This run uses the IHP SG13G2 PDK with a modified .lib file. The gates' delay, capacitance and power values were changed, so the results differ from those of the original IHP SG13G2. The other PDK files (.lef, .gds, wire RC) are unchanged.

## src/rtl/count_sequencer_if.sv

```systemverilog
// count_sequencer_if: control/status bundle for count_sequencer.
// The master drives the controls and the count parameters; the slave reports the count and its flags.
interface count_sequencer_if #(parameter int WIDTH = 4);
    logic             start;
    logic             stop;
    logic             pause;
    logic             dir;
    logic             mode;
    logic [WIDTH-1:0] load_val;
    logic [WIDTH-1:0] limit;
    logic [WIDTH-1:0] q;
    logic             busy;
    logic             done;
    logic             wrap;
    modport master (
        output start, stop, pause, dir, mode, load_val, limit,
        input  q, busy, done, wrap
    );
    modport slave (
        input  start, stop, pause, dir, mode, load_val, limit,
        output q, busy, done, wrap
    );
endinterface

```

## src/rtl/count_sequencer.sv

```systemverilog
// count_sequencer: up/down counter sequenced by start/stop/pause, one-shot or auto-reload.
// rst is asynchronous and active-low; every output is registered.
module count_sequencer #(
    parameter int WIDTH = 4
) (
    input  logic             clk,
    input  logic             rst,
    count_sequencer_if.slave bus
);
    typedef enum logic [1:0] {IDLE, RUN, HOLD, DONE} state_t;
    state_t           state;
    logic             dir_r;
    logic             mode_r;
    logic [WIDTH-1:0] lim_r;
    always_ff @(posedge clk or negedge rst) begin
        if (!rst) begin
            state    <= IDLE;
            bus.q    <= '0;
            bus.busy <= 1'b0;
            bus.done <= 1'b0;
            bus.wrap <= 1'b0;
            dir_r    <= 1'b0;
            mode_r   <= 1'b0;
            lim_r    <= '0;
        end else begin
            bus.done <= 1'b0;
            bus.wrap <= 1'b0;
            // stop outranks everything and leaves q frozen where it was
            if (bus.stop) begin
                state    <= IDLE;
                bus.busy <= 1'b0;
            end else if (bus.start && (state == IDLE || state == DONE)) begin
                state    <= RUN;
                bus.busy <= 1'b1;
                bus.q    <= bus.load_val;
                dir_r    <= bus.dir;
                mode_r   <= bus.mode;
                lim_r    <= bus.limit;
            end else begin
                case (state)
                    IDLE: state <= IDLE;
                    DONE: state <= IDLE;
                    HOLD: state <= bus.pause ? HOLD : RUN;
                    RUN: begin
                        if (bus.pause) begin
                            state <= HOLD;
                        end else if (bus.q == lim_r && mode_r) begin
                            bus.q    <= bus.load_val;
                            bus.wrap <= 1'b1;
                        end else if (bus.q == lim_r) begin
                            state    <= DONE;
                            bus.busy <= 1'b0;
                            bus.done <= 1'b1;
                        end else begin
                            bus.q <= bus.q + (dir_r ? {WIDTH{1'b1}} : WIDTH'(1));
                        end
                    end
                endcase
            end
        end
    end
endmodule

```

## src/flat_wrapper.sv

```systemverilog
// flat-port wrapper written by rule: the top's interface ports become plain ports
module count_sequencer_flat 
#(
    parameter int WIDTH = 4
)
  (clk, rst, bus_start, bus_stop, bus_pause, bus_dir, bus_mode, bus_load_val, bus_limit, bus_q, bus_busy, bus_done, bus_wrap);
  count_sequencer_if #(.WIDTH(WIDTH)) bus_i ();
  input  logic clk;
  input  logic rst;
  input wire logic [$bits(bus_i.start)-1:0] bus_start;
  input wire logic [$bits(bus_i.stop)-1:0] bus_stop;
  input wire logic [$bits(bus_i.pause)-1:0] bus_pause;
  input wire logic [$bits(bus_i.dir)-1:0] bus_dir;
  input wire logic [$bits(bus_i.mode)-1:0] bus_mode;
  input wire logic [$bits(bus_i.load_val)-1:0] bus_load_val;
  input wire logic [$bits(bus_i.limit)-1:0] bus_limit;
  output wire logic [$bits(bus_i.q)-1:0] bus_q;
  output wire logic [$bits(bus_i.busy)-1:0] bus_busy;
  output wire logic [$bits(bus_i.done)-1:0] bus_done;
  output wire logic [$bits(bus_i.wrap)-1:0] bus_wrap;
  assign bus_i.start = bus_start;
  assign bus_i.stop = bus_stop;
  assign bus_i.pause = bus_pause;
  assign bus_i.dir = bus_dir;
  assign bus_i.mode = bus_mode;
  assign bus_i.load_val = bus_load_val;
  assign bus_i.limit = bus_limit;
  assign bus_q = bus_i.q;
  assign bus_busy = bus_i.busy;
  assign bus_done = bus_i.done;
  assign bus_wrap = bus_i.wrap;
  count_sequencer #(.WIDTH(WIDTH)) u_core (.clk(clk), .rst(rst), .bus(bus_i));
endmodule
```

## config.mk

```make
export PLATFORM = ihp-sg13g2
export DESIGN_NAME = count_sequencer_flat
export DESIGN_NICKNAME = d
export VERILOG_FILES = /design/src/rtl/count_sequencer_if.sv /design/src/rtl/count_sequencer.sv /design/src/flat_wrapper.sv
export SDC_FILE = /design/constraint.sdc
export NUM_CORES = 1
export LEC_CHECK = 0
export BUFFER_PORTS_ARGS = -buffer_cell sg13g2_buf_2
export CORE_AREA = 22 22 85 88
export CTS_CLUSTER_DIAMETER = 60
export CTS_CLUSTER_SIZE = 4
export DETAILED_ROUTE_END_ITERATION = 8
export DIE_AREA = 0 0 107 110
export HOLD_SLACK_MARGIN = 0.02
export LIB_FILES = /design/modified/sg13g2_stdcell_typ_1p20V_25C.lib
export REMOVE_ABC_BUFFERS = 1
export SLEW_MARGIN = 5
export SYNTH_ARGS = -nofsm -noshare
export SYNTH_HDL_FRONTEND = slang
export SYNTH_SLANG_ARGS = --single-unit
```

## constraint.sdc

```tcl
create_clock -name clk -period 3.6 [get_ports clk]
set_input_delay 0.72 -clock clk [delete_from_list [all_inputs] [get_ports clk]]
set_output_delay 0.72 -clock clk [all_outputs]
set_load 0.01 [all_outputs]
```

## ihp-sg13g2_excerpts/config.mk

```make
# Some lines of ihp-sg13g2/config.mk
# A value set with ?= is a default, which the design's own settings replace.
export DONT_USE_CELLS += \
sg13g2_lgcp_1 \
sg13g2_sighold \
sg13g2_slgcp_1 \
sg13g2_dfrbp_2
export IO_PLACER_V ?= Metal2
export IO_PLACER_H ?= Metal3
export MIN_ROUTING_LAYER    ?= Metal2
export MAX_ROUTING_LAYER    ?= Metal5
```

## ihp-sg13g2_excerpts/tech.lef

```lef
# Some lines of ihp-sg13g2/lef/sg13g2_tech.lef
LAYER Metal2
  TYPE ROUTING ;
  DIRECTION VERTICAL ;
  PITCH 0.48 ;
  WIDTH 0.20 ;
END Metal2
LAYER Metal3
  TYPE ROUTING ;
  DIRECTION HORIZONTAL ;
  PITCH 0.42 ;
  WIDTH 0.20 ;
END Metal3
LAYER Metal4
  TYPE ROUTING ;
  DIRECTION VERTICAL ;
  PITCH 0.48 ;
  WIDTH 0.20 ;
END Metal4
LAYER Metal5
  TYPE ROUTING ;
  DIRECTION HORIZONTAL ;
  PITCH 0.42 ;
  WIDTH 0.20 ;
END Metal5
# Some lines of ihp-sg13g2/lef/sg13g2_stdcell.lef
SITE CoreSite
  CLASS CORE ;
  SIZE 0.48 BY 3.78 ;
END CoreSite
```

## ihp-sg13g2_excerpts/setRC.tcl

```tcl
# Some lines of ihp-sg13g2/setRC.tcl
# Resistance in kohm and capacitance in pF, per um of wire. Final timing uses extracted values instead.
set_layer_rc -layer Metal2 -resistance 2.53519E-03 -capacitance 1.69121E-04
set_layer_rc -layer Metal3 -resistance 1.54329E-03 -capacitance 1.82832E-04
set_layer_rc -layer Metal4 -resistance 6.31424E-04 -capacitance 1.66454E-04
set_layer_rc -layer Metal5 -resistance 6.84051E-04 -capacitance 8.57431E-05
set_wire_rc -signal -resistance 2.07259E-03 -capacitance 1.73072E-04
set_wire_rc -clock -resistance 2.48603E-03 -capacitance 1.44812E-04
```

## ihp-sg13g2_excerpts/modified/cells.lib

```liberty
/* modified .lib: these are not the original PDK's values */
/* Excerpt of the modified library that the flow read. It holds, for a selection of cell families,
   the type with the most total area after synthesis of run 1. It also covers part of the worst
   setup path after synthesis of run 1. Delay tables are given for some arcs of that path, cut to
   the rows and columns near its slews and loads. Of an arc's conditions, only those that set its
   delay on the path are kept. The other tables are samples, cut to their first index points.
   Everything else is left out. */
/* /design/modified/sg13g2_stdcell_typ_1p20V_25C.lib (modified) */
library (sg13g2_stdcell_typ_1p20V_25C) {
  delay_model : table_lookup;
  capacitive_load_unit (1,pf);
  leakage_power_unit : "1pW";
  time_unit : "1ns";
  voltage_unit : "1V";
  nom_voltage : 1.2;
  power_lut_template (POWER_7x7ds1) {
    variable_1 : input_transition_time;
    variable_2 : total_output_net_capacitance;
  }
  lu_table_template (TIMING_DELAY_7x7ds1) {
    variable_1 : input_net_transition;
    variable_2 : total_output_net_capacitance;
  }
  power_lut_template (passive_POWER_7x1ds1) {
    variable_1 : input_transition_time;
  }
  cell (sg13g2_a21oi_1) {
    area : 9.072;
    cell_leakage_power : 187.742;
    pin (Y) {
      direction : "output";
      function : "!((A1*A2)+B1)";
      timing () {
        related_pin : "A2";
        timing_sense : negative_unate;
        timing_type : combinational;
        cell_fall (TIMING_DELAY_7x7ds1) {
          index_1 ("0.0186, 0.0966, 0.174");
          index_2 ("0.001, 0.0234");
          values ( \
            "0.0384792, 0.121654", \
            "0.0638222, 0.154513", \
            "0.0804812, 0.182972" \
          );
        }
      }
    }
    pin (A1) {
      direction : "input";
      capacitance : 0.00364684;
    }
    pin (A2) {
      direction : "input";
      capacitance : 0.00368988;
    }
    pin (B1) {
      direction : "input";
      capacitance : 0.00348273;
    }
  }
  cell (sg13g2_and4_1) {
    area : 14.5152;
    cell_leakage_power : 197.482;
    pin (X) {
      direction : "output";
      function : "(A*B*C*D)";
      timing () {
        related_pin : "A";
        timing_sense : positive_unate;
        timing_type : combinational;
        cell_rise (TIMING_DELAY_7x7ds1) {
          index_1 ("0.0186, 0.0966, 0.174");
          index_2 ("0.001, 0.0234");
          values ( \
            "0.133126, 0.23008", \
            "0.168316, 0.266073", \
            "0.197057, 0.295887" \
          );
        }
      }
    }
    pin (A) {
      direction : "input";
      capacitance : 0.00199061;
    }
    pin (B) {
      direction : "input";
      capacitance : 0.00209646;
    }
    pin (C) {
      direction : "input";
      capacitance : 0.0020926;
    }
    pin (D) {
      direction : "input";
      capacitance : 0.00209929;
    }
  }
  cell (sg13g2_buf_1) {
    area : 7.2576;
    pin (X) {
      direction : "output";
      function : "A";
      timing () {
        related_pin : "A";
        timing_sense : positive_unate;
        timing_type : combinational;
        cell_fall (TIMING_DELAY_7x7ds1) {
          index_1 ("0.0186, 0.0966, 0.174");
          index_2 ("0.0234, 0.039");
          values ( \
            "0.14889, 0.197028", \
            "0.196148, 0.244377", \
            "0.22558, 0.27396" \
          );
        }
      }
    }
    pin (A) {
      direction : "input";
      capacitance : 0.00201442;
    }
  }
  cell (sg13g2_buf_8) {
    area : 23.5872;
    cell_leakage_power : 658.056;
    pin (X) {
      direction : "output";
      function : "A";
    }
    pin (A) {
      direction : "input";
      capacitance : 0.00762354;
    }
  }
  cell (sg13g2_dfrbpq_1) {
    area : 48.9888;
    cell_leakage_power : 740.248;
    pin (Q) {
      direction : "output";
      function : "IQ";
      timing () {
        related_pin : "CLK";
        timing_sense : non_unate;
        timing_type : rising_edge;
        cell_rise (TIMING_DELAY_7x7ds1) {
          index_1 ("0.0186, 0.0966, 0.174");
          index_2 ("0.001, 0.0234, 0.039");
          values ( \
            "0.139118, 0.197185, 0.235736", \
            "0.172556, 0.231135, 0.269789", \
            "0.195401, 0.253873, 0.292517" \
          );
        }
      }
    }
    pin (CLK) {
      direction : "input";
      capacitance : 0.00329592;
      internal_power () {
        rise_power (passive_POWER_7x1ds1) {
          index_1 ("0.0186, 0.0966");
          values ( \
            "0.00706995, 0.00682272" \
          );
        }
      }
    }
    pin (D) {
      direction : "input";
      capacitance : 0.00168935;
    }
    pin (RESET_B) {
      direction : "input";
      capacitance : 0.00605313;
    }
    ff (IQ,IQN) {
      clear : "RESET_B'";
      clocked_on : "CLK";
      next_state : "D";
    }
  }
  cell (sg13g2_inv_1) {
    area : 5.4432;
    cell_leakage_power : 95.1348;
    pin (Y) {
      direction : "output";
      function : "!(A)";
      timing () {
        related_pin : "A";
        timing_sense : negative_unate;
        timing_type : combinational;
        cell_rise (TIMING_DELAY_7x7ds1) {
          index_1 ("0.0186, 0.0966, 0.174");
          index_2 ("0.001, 0.0234, 0.039");
          values ( \
            "0.0205647, 0.0848969, 0.128137", \
            "0.0398334, 0.127379, 0.172342", \
            "0.0494593, 0.16103, 0.211237" \
          );
        }
      }
    }
    pin (A) {
      direction : "input";
      capacitance : 0.00252336;
    }
  }
  cell (sg13g2_mux2_1) {
    area : 18.144;
    cell_leakage_power : 298.07;
    pin (X) {
      direction : "output";
      function : "(!S*A0)+(S*A1)";
      internal_power () {
        related_pin : "S";
        rise_power (POWER_7x7ds1) {
          index_1 ("0.0186, 0.0966, 0.174");
          index_2 ("0.001, 0.0234");
          values ( \
            "0.0056276, 0.00586357", \
            "0.00557097, 0.00579497", \
            "0.00555162, 0.00573173" \
          );
        }
      }
    }
    pin (A0) {
      direction : "input";
      capacitance : 0.00266933;
    }
    pin (A1) {
      direction : "input";
      capacitance : 0.00276923;
    }
    pin (S) {
      direction : "input";
      capacitance : 0.0048483;
    }
  }
  cell (sg13g2_mux2_2) {
    area : 19.9584;
    pin (X) {
      direction : "output";
      function : "(!S*A0)+(S*A1)";
      timing () {
        related_pin : "S";
        timing_sense : negative_unate;
        timing_type : combinational;
        when : "(A0 * !A1)";
        cell_fall (TIMING_DELAY_7x7ds1) {
          index_1 ("0.0186, 0.0966");
          index_2 ("0.001, 0.0468, 0.078");
          values ( \
            "0.172757, 0.257638, 0.298717", \
            "0.208782, 0.293936, 0.334803" \
          );
        }
      }
    }
    pin (A0) {
      direction : "input";
      capacitance : 0.0026612;
    }
    pin (A1) {
      direction : "input";
      capacitance : 0.00276026;
    }
    pin (S) {
      direction : "input";
      capacitance : 0.00484049;
    }
  }
  cell (sg13g2_nand3_1) {
    area : 9.072;
    cell_leakage_power : 99.3907;
    pin (Y) {
      direction : "output";
      function : "!(A*B*C)";
      timing () {
        related_pin : "A";
        timing_sense : negative_unate;
        timing_type : combinational;
        cell_rise (TIMING_DELAY_7x7ds1) {
          index_1 ("0.0186, 0.0966");
          index_2 ("0.001, 0.0234, 0.039");
          values ( \
            "0.0317671, 0.11084, 0.164456", \
            "0.0611248, 0.164136, 0.219476" \
          );
        }
      }
    }
    pin (A) {
      direction : "input";
      capacitance : 0.00348452;
    }
    pin (B) {
      direction : "input";
      capacitance : 0.00364148;
    }
    pin (C) {
      direction : "input";
      capacitance : 0.0036048;
    }
  }
  cell (sg13g2_nor2b_1) {
    area : 9.072;
    cell_leakage_power : 175.848;
    pin (Y) {
      direction : "output";
      function : "!(A+!B_N)";
      timing () {
        related_pin : "A";
        timing_sense : negative_unate;
        timing_type : combinational;
        cell_rise (TIMING_DELAY_7x7ds1) {
          index_1 ("0.0966, 0.174");
          index_2 ("0.001, 0.0234");
          values ( \
            "0.057089, 0.199293", \
            "0.069204, 0.232066" \
          );
        }
      }
    }
    pin (A) {
      direction : "input";
      capacitance : 0.00245572;
    }
    pin (B_N) {
      direction : "input";
      capacitance : 0.00190338;
    }
  }
  cell (sg13g2_o21ai_1) {
    area : 9.072;
    cell_leakage_power : 122.841;
    pin (Y) {
      direction : "output";
      function : "!((A1+A2)*B1)";
      timing () {
        related_pin : "A1";
        timing_sense : negative_unate;
        timing_type : combinational;
        cell_rise (TIMING_DELAY_7x7ds1) {
          index_1 ("0.0186, 0.0966");
          index_2 ("0.001, 0.0234");
          values ( \
            "0.0634994, 0.212446", \
            "0.0905809, 0.24323" \
          );
        }
      }
    }
    pin (A1) {
      direction : "input";
      capacitance : 0.00364127;
    }
    pin (A2) {
      direction : "input";
      capacitance : 0.00360785;
    }
    pin (B1) {
      direction : "input";
      capacitance : 0.0034664;
    }
  }
  cell (sg13g2_or2_2) {
    area : 10.8864;
    cell_leakage_power : 218.555;
    pin (X) {
      direction : "output";
      function : "(A+B)";
      timing () {
        related_pin : "A";
        timing_sense : positive_unate;
        timing_type : combinational;
        cell_rise (TIMING_DELAY_7x7ds1) {
          index_1 ("0.0186, 0.0966");
          index_2 ("0.001, 0.0468");
          values ( \
            "0.0645801, 0.134041", \
            "0.104878, 0.175085" \
          );
        }
      }
    }
    pin (A) {
      direction : "input";
      capacitance : 0.00289819;
    }
    pin (B) {
      direction : "input";
      capacitance : 0.00269468;
    }
  }
  cell (sg13g2_xnor2_1) {
    area : 14.5152;
    cell_leakage_power : 268.778;
    pin (Y) {
      direction : "output";
      function : "!(A^B)";
      timing () {
        related_pin : "A";
        timing_sense : non_unate;
        timing_type : combinational;
        cell_rise (TIMING_DELAY_7x7ds1) {
          index_1 ("0.0186, 0.0966, 0.174");
          index_2 ("0.001, 0.0234, 0.039");
          values ( \
            "0.069627, 0.238611, 0.353724", \
            "0.10488, 0.279786, 0.395365", \
            "0.12678, 0.31535, 0.431927" \
          );
        }
      }
      internal_power () {
        related_pin : "B";
        rise_power (POWER_7x7ds1) {
          index_1 ("0.0186, 0.0966");
          index_2 ("0.001, 0.0234, 0.039");
          values ( \
            "0.00731829, 0.00728787, 0.00712184", \
            "0.00700807, 0.00715311, 0.00711787" \
          );
        }
      }
    }
    pin (A) {
      direction : "input";
      capacitance : 0.00477852;
    }
    pin (B) {
      direction : "input";
      capacitance : 0.00432506;
    }
  }
}
```

The following results are with the modified .lib, not the original.
Use of the excerpt's cells after synthesis of run 1

Cells by type:

| cell                          | count | area (µm²) |
|---|---|---|
| dfrbpq_1                      | 15    | 734.8 |
| mux2_1                        | 9     | 163.3 |
| xnor2_1                       | 5     | 72.6 |
| o21ai_1                       | 6     | 54.4 |
| a21oi_1                       | 5     | 45.4 |
| nand3_1                       | 4     | 36.3 |
| nor2b_1                       | 4     | 36.3 |
| inv_1                         | 6     | 32.7 |
| buf_8                         | 1     | 23.6 |
| or2_2                         | 2     | 21.8 |
| mux2_2                        | 1     | 20.0 |
| and4_1                        | 1     | 14.5 |
| buf_1                         | 1     | 7.3 |
| types not in the excerpt (13) | 19    | 201.3 |
| total                         | 79    | 1464.1 |

Slew, load and delay along the worst setup path after synthesis of run 1

OpenSTA, ideal clock, no wires.

Kind: input-to-reg
Input arrival: 0.7200 ns

Arc by arc:

| cell     | arc   | transitions | input slew (ns) | fanout | output load (pF) | arc delay (ns) | output arrival (ns) |
|---|---|---|---|---|---|---|---|
| buf_1    | A->X  | fall->fall  | 0.0000          | 8      | 0.0260           | 0.1455         | 0.8655 |
| nor2b_1  | A->Y  | fall->rise  | 0.1205          | 1      | 0.0038           | 0.0790         | 0.9445 |
| a21oi_1  | A2->Y | rise->fall  | 0.0669          | 1      | 0.0036           | 0.0642         | 1.0087 |
| a221oi_1 | B1->Y | fall->rise  | 0.0664          | 1      | 0.0078           | 0.1521         | 1.1608 |
| buf_8    | A->X  | rise->rise  | 0.1468          | 8      | 0.0298           | 0.1674         | 1.3282 |
| mux2_2   | S->X  | rise->fall  | 0.0470          | 1      | 0.0017           | 0.1872         | 1.5154 |

Data arrival time: 1.5154 ns
Data required time: 3.4893 ns
Slack: 1.9740 ns

The following results are with the modified .lib, not the original.
==> impl_metrics.env, run 1 <==
export IMPL_outcome="completed"
export IMPL_max_freq_mhz=644.0
export IMPL_holdBufCountCts=0
export IMPL_synthTopCellsByArea="dfrbpq_1 (50%), mux2_1 (11%), xnor2_1 (5.0%)"
export IMPL_min_path_cells=2
export IMPL_crit_top_cell="nand3_1"
export IMPL_period_minus_slack_ns=1.553
export IMPL_ir_drop_uv=1247
export IMPL_vias=636
export IMPL_required_ns=3.76
export IMPL_vias_per_cell=6.057
export IMPL_drive_gt1_frac=0.3048
export IMPL_fin_crit_sh=0.4313
export IMPL_start_util=0.3624
export IMPL_syn2layout_area_growth_pct=15.49
export IMPL_setup_viol=0
export IMPL_numPortBuffers=21
export IMPL_clk_pin_slew_ns=0.08
export IMPL_wirelength_um=2610
export IMPL_min_to="u_core.bus.busy$_DFFE_PN0P_"
export IMPL_wl_metal4_um=28
export IMPL_drv_slew=0
export IMPL_io_pins=22
export IMPL_antenna_found_initial=0
export IMPL_synth_top_area_frac=0.5019
export IMPL_hold_violations=0
export IMPL_cpPeakStageDelay_ns=0.42
export IMPL_hold_path_class="register to register"
export IMPL_yosysTopAreaCell="dfrbpq_1"
export IMPL_drt_iter0_drc=13
export IMPL_nets=121
export IMPL_drc=0
export IMPL_tightest_slew_ns=0.4503
export IMPL_ys_seq_area_frac=0.5019
export IMPL_hold_start="u_core.bus.busy$_DFFE_PN0P_"
export IMPL_metal2_length_um=1373
export IMPL_yosysUniqueCellTypes=26
export IMPL_final_util=0.4185
export IMPL_maxCapViolations=0
export IMPL_cp_slowest_cell="a221oi_1"
export IMPL_ant_nets=0
export IMPL_powerDensity_nw_per_um2=245.0
export IMPL_cp_data_arrival_time_ns=1.71
export IMPL_synth_area_per_cell_um2=18.53
export IMPL_ff2ff_path_depth=5
export IMPL_netlist_area_um2=1464
export IMPL_p_sw_frac=0.3331
export IMPL_r2r_start="u_core.state[1]$_DFFE_PN0P_"
export IMPL_postCtsSetupRepairBufs=0
export IMPL_clkSinkCount=15
export IMPL_r2r_end="u_core.bus.q[0]$_DFFE_PN0P_"
export IMPL_ys_warn_count=1
export IMPL_p_int_w=0.0002760
export IMPL_fp_dieW_um=107
export IMPL_dieArea_um2=11770
export IMPL_critPathKind="input port to register"
export IMPL_critPathLaunchType="input port"
export IMPL_power_frac_comb=0.325
export IMPL_nWellTaps=0
export IMPL_grt_pass1_vias=665
export IMPL_dr_wl_metal3_um=1208
export IMPL_grt_overflow=0
export IMPL_n_antenna_cell=0
export IMPL_fin_skew_ns=0.01169
export IMPL_num_rows=17
export IMPL_ff2ff_setup_slack_ns=2.13
export IMPL_drv_fanout=0
export IMPL_cts_tree="built"
export IMPL_wl_per_cell_um=24.86
export IMPL_topRoutingLayerUsed="Metal4"
export IMPL_ctsLongestPathBuffers=2
export IMPL_slew_headroom=0.8204
export IMPL_place_hpwl_um=2092
export IMPL_critPathCaptureType="register"
export IMPL_rsz0062_at_grt="false"
export IMPL_cts_resized=0
export IMPL_crit_family="simple AND/OR/NAND/NOR gates"
export IMPL_root_buffer="buf_2"
export IMPL_ys_ff_latch=15
export IMPL_die_height_um=110
export IMPL_htreeDepth=2
export IMPL_crit_buf_inv=1
export IMPL_gr_usage_all_layers=0.03271
export IMPL_cts_made_buffers=5
export IMPL_clk_latency_ns=0.27
export IMPL_leakagePower_nw=248.6
export IMPL_pwr_share_seq=0.491
export IMPL_power_switching_w=0.0001380
export IMPL_path_max_fanout=8
export IMPL_grt_pass1_wl_um=3988
export IMPL_cp_cell_sequence="buf_2 -> nand2b_1 -> a221oi_1 -> nand3_1 -> nand3_1"
export IMPL_power_total_w=0.0004143
export IMPL_clkPwrFrac=0.184
export IMPL_design_core_area_um2=4041
export IMPL_drt_pass1_iterations=3
export IMPL_gp_congestion=0.4908
export IMPL_synthCells=79
export IMPL_grt_max_degree=9
export IMPL_tns_ns=0
-- state kept, by name, indices dropped and copies added, names as in the netlist --
register and cells:
u_core.bus.done 1, u_core.bus.wrap 1, u_core.lim_r 4, u_core.bus.busy 1, u_core.state 2, u_core.bus.q 4
u_core.mode_r 1, u_core.dir_r 1
-- cells in the mapped netlist --
cell	number
a21oi_1	5
a221oi_1	1
a22oi_1	3
and2_1	1
and4_1	1
buf_1	1
buf_8	1
dfrbpq_1	15
inv_1	6
mux2_1	9
mux2_2	1
nand2_1	3
nand2_2	1
nand2b_1	1
nand3_1	4
nand3b_1	2
nand4_1	1
nor2_1	1
nor2_2	1
nor2b_1	4
nor3_1	1
nor4_1	1
o21ai_1	6
or2_2	2
xnor2_1	5
xor2_1	2
-- cells by family (layout without fill, tap and decap cells) --
group                     Yosys count  after routing  synth area share
AOI/OAI and AO/OA                  15             15            0.1003
xor gates and xnor gates            7              7           0.06940
buffers and inverters               8             34           0.04337
DFF                                15             15            0.5019
muxes                              10             10            0.1252
and+or+nand+nor                    24             24            0.1599
-- metrics by stage --
| step | cells | cell area (µm²) | hold WS, ns | worst slack [ns] |
|---|---|---|---|---|
| 6_report | 105 | 1691 | 0.2854 | 2.047 |
| 5_1_grt | 105 | 1691 | 0.3032 | 1.988 |
| 4_1_cts | 105 | 1691 | 0.2888 | 2.055 |
| 3_5_place_dp | 99 | 1631 | 0.2718 | 1.768 |
| 3_3_place_gp | 99 | 1631 | 0.2715 | 1.810 |
| 2_1_floorplan | 77 | 1433 | 0.2755 | 2.017 |
-- how the worst max path moves through the flow --
stage,start,to,slack [ns],depth (start not counted)
after global placement,bus_pause,u_core.bus.q[0]$_DFFE_PN0P_,1.81,5
after CTS,bus_pause,u_core.bus.q[0]$_DFFE_PN0P_,2.06,5
final,bus_pause,u_core.bus.q[0]$_DFFE_PN0P_,2.05,5
after floorplan,bus_pause,u_core.bus.q[2]$_DFFE_PN0P_,2.02,3
after global routing,bus_pause,u_core.bus.q[0]$_DFFE_PN0P_,1.99,5
after detailed placement,bus_pause,u_core.bus.q[0]$_DFFE_PN0P_,1.77,5
-- power groups by stage --
stage	Clock (W)	Sequential (W)	Combinational, W
floorplan	0	0.000205	0.0000908
global placement	0	0.000208	0.000133
detailed placement	0	0.000208	0.000135
CTS	0.0000783	0.000204	0.000136
global route	0.0000835	0.000209	0.000150
finish	0.0000764	0.000203	0.000135
-- area by class of cell --
| type | count | area (µm²) |
|---|---|---|
| Sequential cell | 15 | 734.8 |
| Inverter | 6 | 32.66 |
| Timing Repair Buffer | 22 | 197.8 |
| Multi-Input combinational cell | 56 | 665.9 |
| Clock buffer | 6 | 59.88 |
| Fill cell | 259 | 2350 |
-- layout by cell type, fill, tap and decap left out, drive strengths merged --
cell type	Yosys	routed
dfrbpq	15	15
inv	6	6
nor4	1	1
nand4	1	1
xnor2	5	5
nor2	2	2
a21oi	5	5
or2	2	2
and4	1	1
buf	2	28
a221oi	1	1
a22oi	3	3
and2	1	1
nand3	4	4
nand2	4	4
nand3b	2	2
o21ai	6	6
mux2	10	10
nand2b	1	1
xor2	2	2
nor3	1	1
nor2b	4	4
-- worst register-to-register path: cells and delay by family (launching register included) --
kind            cells  stage delay, ns
compound gates      1            0.43
flops               1            0.20
xor+xnor            1            0.25
simple gates        3            0.49
-- routing by layer --
layer	vias to the layer above	GRT usage
Metal5	-	0
Metal4	0	0
Metal3	6	0.05478
Metal2	289	0.07843
Metal1	341	-
(Power assumes the default switching activity.)
==> run 2, diff against run 1 <==
--- a/config.mk
+++ b/config.mk
@@ -5,6 +5,7 @@
 export SDC_FILE = /design/constraint.sdc
 export NUM_CORES = 1
 export LEC_CHECK = 0
+export ABC_AREA = 1
 export BUFFER_PORTS_ARGS = -buffer_cell sg13g2_buf_2
 export CORE_AREA = 22 22 85 88
 export CTS_CLUSTER_DIAMETER = 60
==> constraint.sdc (replaced) <==
create_clock -name clk -period 1.53 [get_ports clk]
set_input_delay 0.306 -clock clk [delete_from_list [all_inputs] [get_ports clk]]
set_output_delay 0.306 -clock clk [all_outputs]
set_load 0.01 [all_outputs]
The following results are with the modified .lib, not the original.
==> impl_metrics.env, run 2 <==
export IMPL_fin_skew_ns=0.01079
export IMPL_cts_made_buffers=5
export IMPL_vias_per_cell=5.313
export IMPL_min_to="u_core.state[1]$_DFFE_PN0P_"
export IMPL_numPortBuffers=21
export IMPL_netlist_area_um2=1646
export IMPL_critPathKind="register to register"
export IMPL_synth_most_common_cell="nor2_1"
export IMPL_yosysTopAreaCell="dfrbpq_1"
export IMPL_drive_gt1_frac=0.2517
export IMPL_wl_metal4_um=11
export IMPL_r2r_start="u_core.state[1]$_DFFE_PN0P_"
export IMPL_ctsLongestPathBuffers=2
export IMPL_cp_data_arrival_time_ns=1.32
export IMPL_cp_cell_sequence="xor2_1 -> nor2b_2 -> nor2b_2 -> buf_1 -> nand2_1 -> o21ai_1"
export IMPL_path_max_fanout=8
export IMPL_reg_largest_list="u_core.bus.q: 4 flops, u_core.lim_r: 4 flops, u_core.state: 2 flops"
export IMPL_grt_pass1_vias=868
export IMPL_r2r_end="u_core.lim_r[3]$_DFFE_PN0P_"
export IMPL_tightest_slew_ns=0.1993
export IMPL_cpPeakStageDelay_ns=0.27
export IMPL_period_minus_slack_ns=1.176
export IMPL_hold_violations=0
export IMPL_die_height_um=110
export IMPL_synthCells=119
export IMPL_ir_drop_uv=4449
export IMPL_drv_slew=0
export IMPL_synth_common_cells="nor2_1 (28), inv_1 (20), dfrbpq_1 (15)"
export IMPL_clkSinkCount=15
export IMPL_ys_seq_area_frac=0.4465
export IMPL_critPathLaunchType="register"
export IMPL_topRoutingLayerUsed="Metal4"
export IMPL_syn2layout_area_growth_pct=13.78
export IMPL_synthTopCellsByArea="dfrbpq_1 (45%), nor2_1 (12%), nor3_1 (7.2%)"
export IMPL_synth_area_per_cell_um2=13.83
export IMPL_fin_crit_sh=0.7689
export IMPL_drt_iter0_drc=34
export IMPL_synth_top_area_frac=0.4465
export IMPL_slew_headroom=0.9205
export IMPL_n_antenna_cell=0
export IMPL_rsz0062_at_grt="false"
export IMPL_cp_slowest_cell="buf_1"
export IMPL_ys_ff_latch=15
export IMPL_place_hpwl_um=2495
export IMPL_start_util=0.4073
export IMPL_drt_pass1_iterations=4
export IMPL_max_freq_mhz=850.1
export IMPL_dieArea_um2=11770
export IMPL_clk_latency_ns=0.27
export IMPL_yosysUniqueCellTypes=19
export IMPL_gp_congestion=0.4862
export IMPL_grt_max_degree=9
export IMPL_drv_fanout=0
export IMPL_fp_dieW_um=107
export IMPL_antenna_found_initial=0
export IMPL_vias=781
export IMPL_hold_start="bus_stop"
export IMPL_hold_path_class="input port to register"
export IMPL_clk_pin_slew_ns=0.07
export IMPL_num_rows=17
export IMPL_wl_per_cell_um=20.40
export IMPL_postCtsSetupRepairBufs=0
export IMPL_htreeDepth=2
export IMPL_ys_flop_type="dfrbpq_1"
export IMPL_dr_wl_metal3_um=1247
export IMPL_ys_warn_count=1
export IMPL_ff2ff_setup_slack_ns=0.35
export IMPL_io_pins=22
export IMPL_final_common_cell="nor2_1"
export IMPL_design_core_area_um2=4041
export IMPL_nets=163
export IMPL_wirelength_um=2999
export IMPL_crit_top_cell="nor2b_2"
export IMPL_required_ns=1.68
export IMPL_powerDensity_nw_per_um2=704.0
export IMPL_ff2ff_path_depth=6
export IMPL_power_total_w=0.001318
export IMPL_min_path_cells=2
export IMPL_setup_viol=0
export IMPL_hold_ws_ns=0.2313
export IMPL_grt_pass1_wl_um=4924
export IMPL_cts_tree="built"
export IMPL_gr_usage_all_layers=0.03900
export IMPL_root_buffer="buf_2"
export IMPL_tns_ns=0
export IMPL_fill_cells=255
export IMPL_cts_resized=0
export IMPL_drc=0
export IMPL_holdBufCountCts=0
export IMPL_ant_nets=0
export IMPL_grt_overflow=0
export IMPL_final_cell_mix="nor2_1 (28), buf_2 (27), inv_1 (20)"
export IMPL_maxCapViolations=0
export IMPL_metal2_length_um=1739
export IMPL_outcome="completed"
export IMPL_leakagePower_nw=228.3
export IMPL_critPathCaptureType="register"
export IMPL_nWellTaps=0
## run 2: worst max path at each step
stage                                startpoint                     endpoint  slack [ns]  cells after the start
finish              u_core.state[1]$_DFFE_PN0P_  u_core.lim_r[3]$_DFFE_PN0P_        0.35                      6
global route        u_core.bus.q[0]$_DFFE_PN0P_  u_core.bus.q[3]$_DFFE_PN0P_        0.24                     11
CTS                 u_core.state[1]$_DFFE_PN0P_  u_core.lim_r[1]$_DFFE_PN0P_        0.36                      5
detailed placement                    bus_start  u_core.lim_r[1]$_DFFE_PN0P_        0.26                      5
floorplan                             bus_start  u_core.bus.q[1]$_DFFE_PN0P_        0.46                      6
global placement                      bus_start  u_core.lim_r[0]$_DFFE_PN0P_        0.29                      5
## run 2: cell type report
| type | count | area (µm²) | area share |
|---|---|---|---|
| multi-input combinational | 81 | 743.9 | 0.3973 |
| sequential | 15 | 734.8 | 0.3924 |
| timing repair buffer | 24 | 214.1 | 0.1143 |
| inverter | 21 | 119.8 | 0.06395 |
| clock buffer | 6 | 59.88 | 0.03198 |
## run 2: metrics by stage
step | utilization | cell area, µm² | worst slack (ns) | std cells
global route | 0.4634 | 1872 | 0.2443 | 147
detailed placement | 0.4486 | 1813 | 0.2631 | 141
finish | 0.4634 | 1872 | 0.3536 | 147
floorplan | - | 1598 | 0.4578 | 117
global placement | 0.4486 | 1813 | 0.2927 | 141
CTS | 0.4634 | 1872 | 0.3592 | 147
## run 2: cell families after synthesis
logic type	Yosys count	synth area share
simple gates	63	0.3264
buf+inv	23	0.1014
flops	15	0.4465
compound gates	12	0.06615
xor+xnor	4	0.03528
mux	2	0.02426
## run 2: power breakdown
part           internal [W]  switching, W
Clock             0.0000823     0.0000935
Sequential         0.000477     0.0000819
Combinational      0.000224      0.000360
## run 2: worst max-delay path: cells and delay by family (launching register included)
family          cells  cell delay [ns]
xor+xnor            1             0.14
flops               1             0.18
compound gates      1             0.06
simple gates        3             0.41
buf+inv             1             0.27
## run 2: layer usage
metal	track usage	up-vias
Metal3	0.05924	6
Metal2	0.1013	339
Metal1	-	436
Metal5	0	-
Metal4	0	0
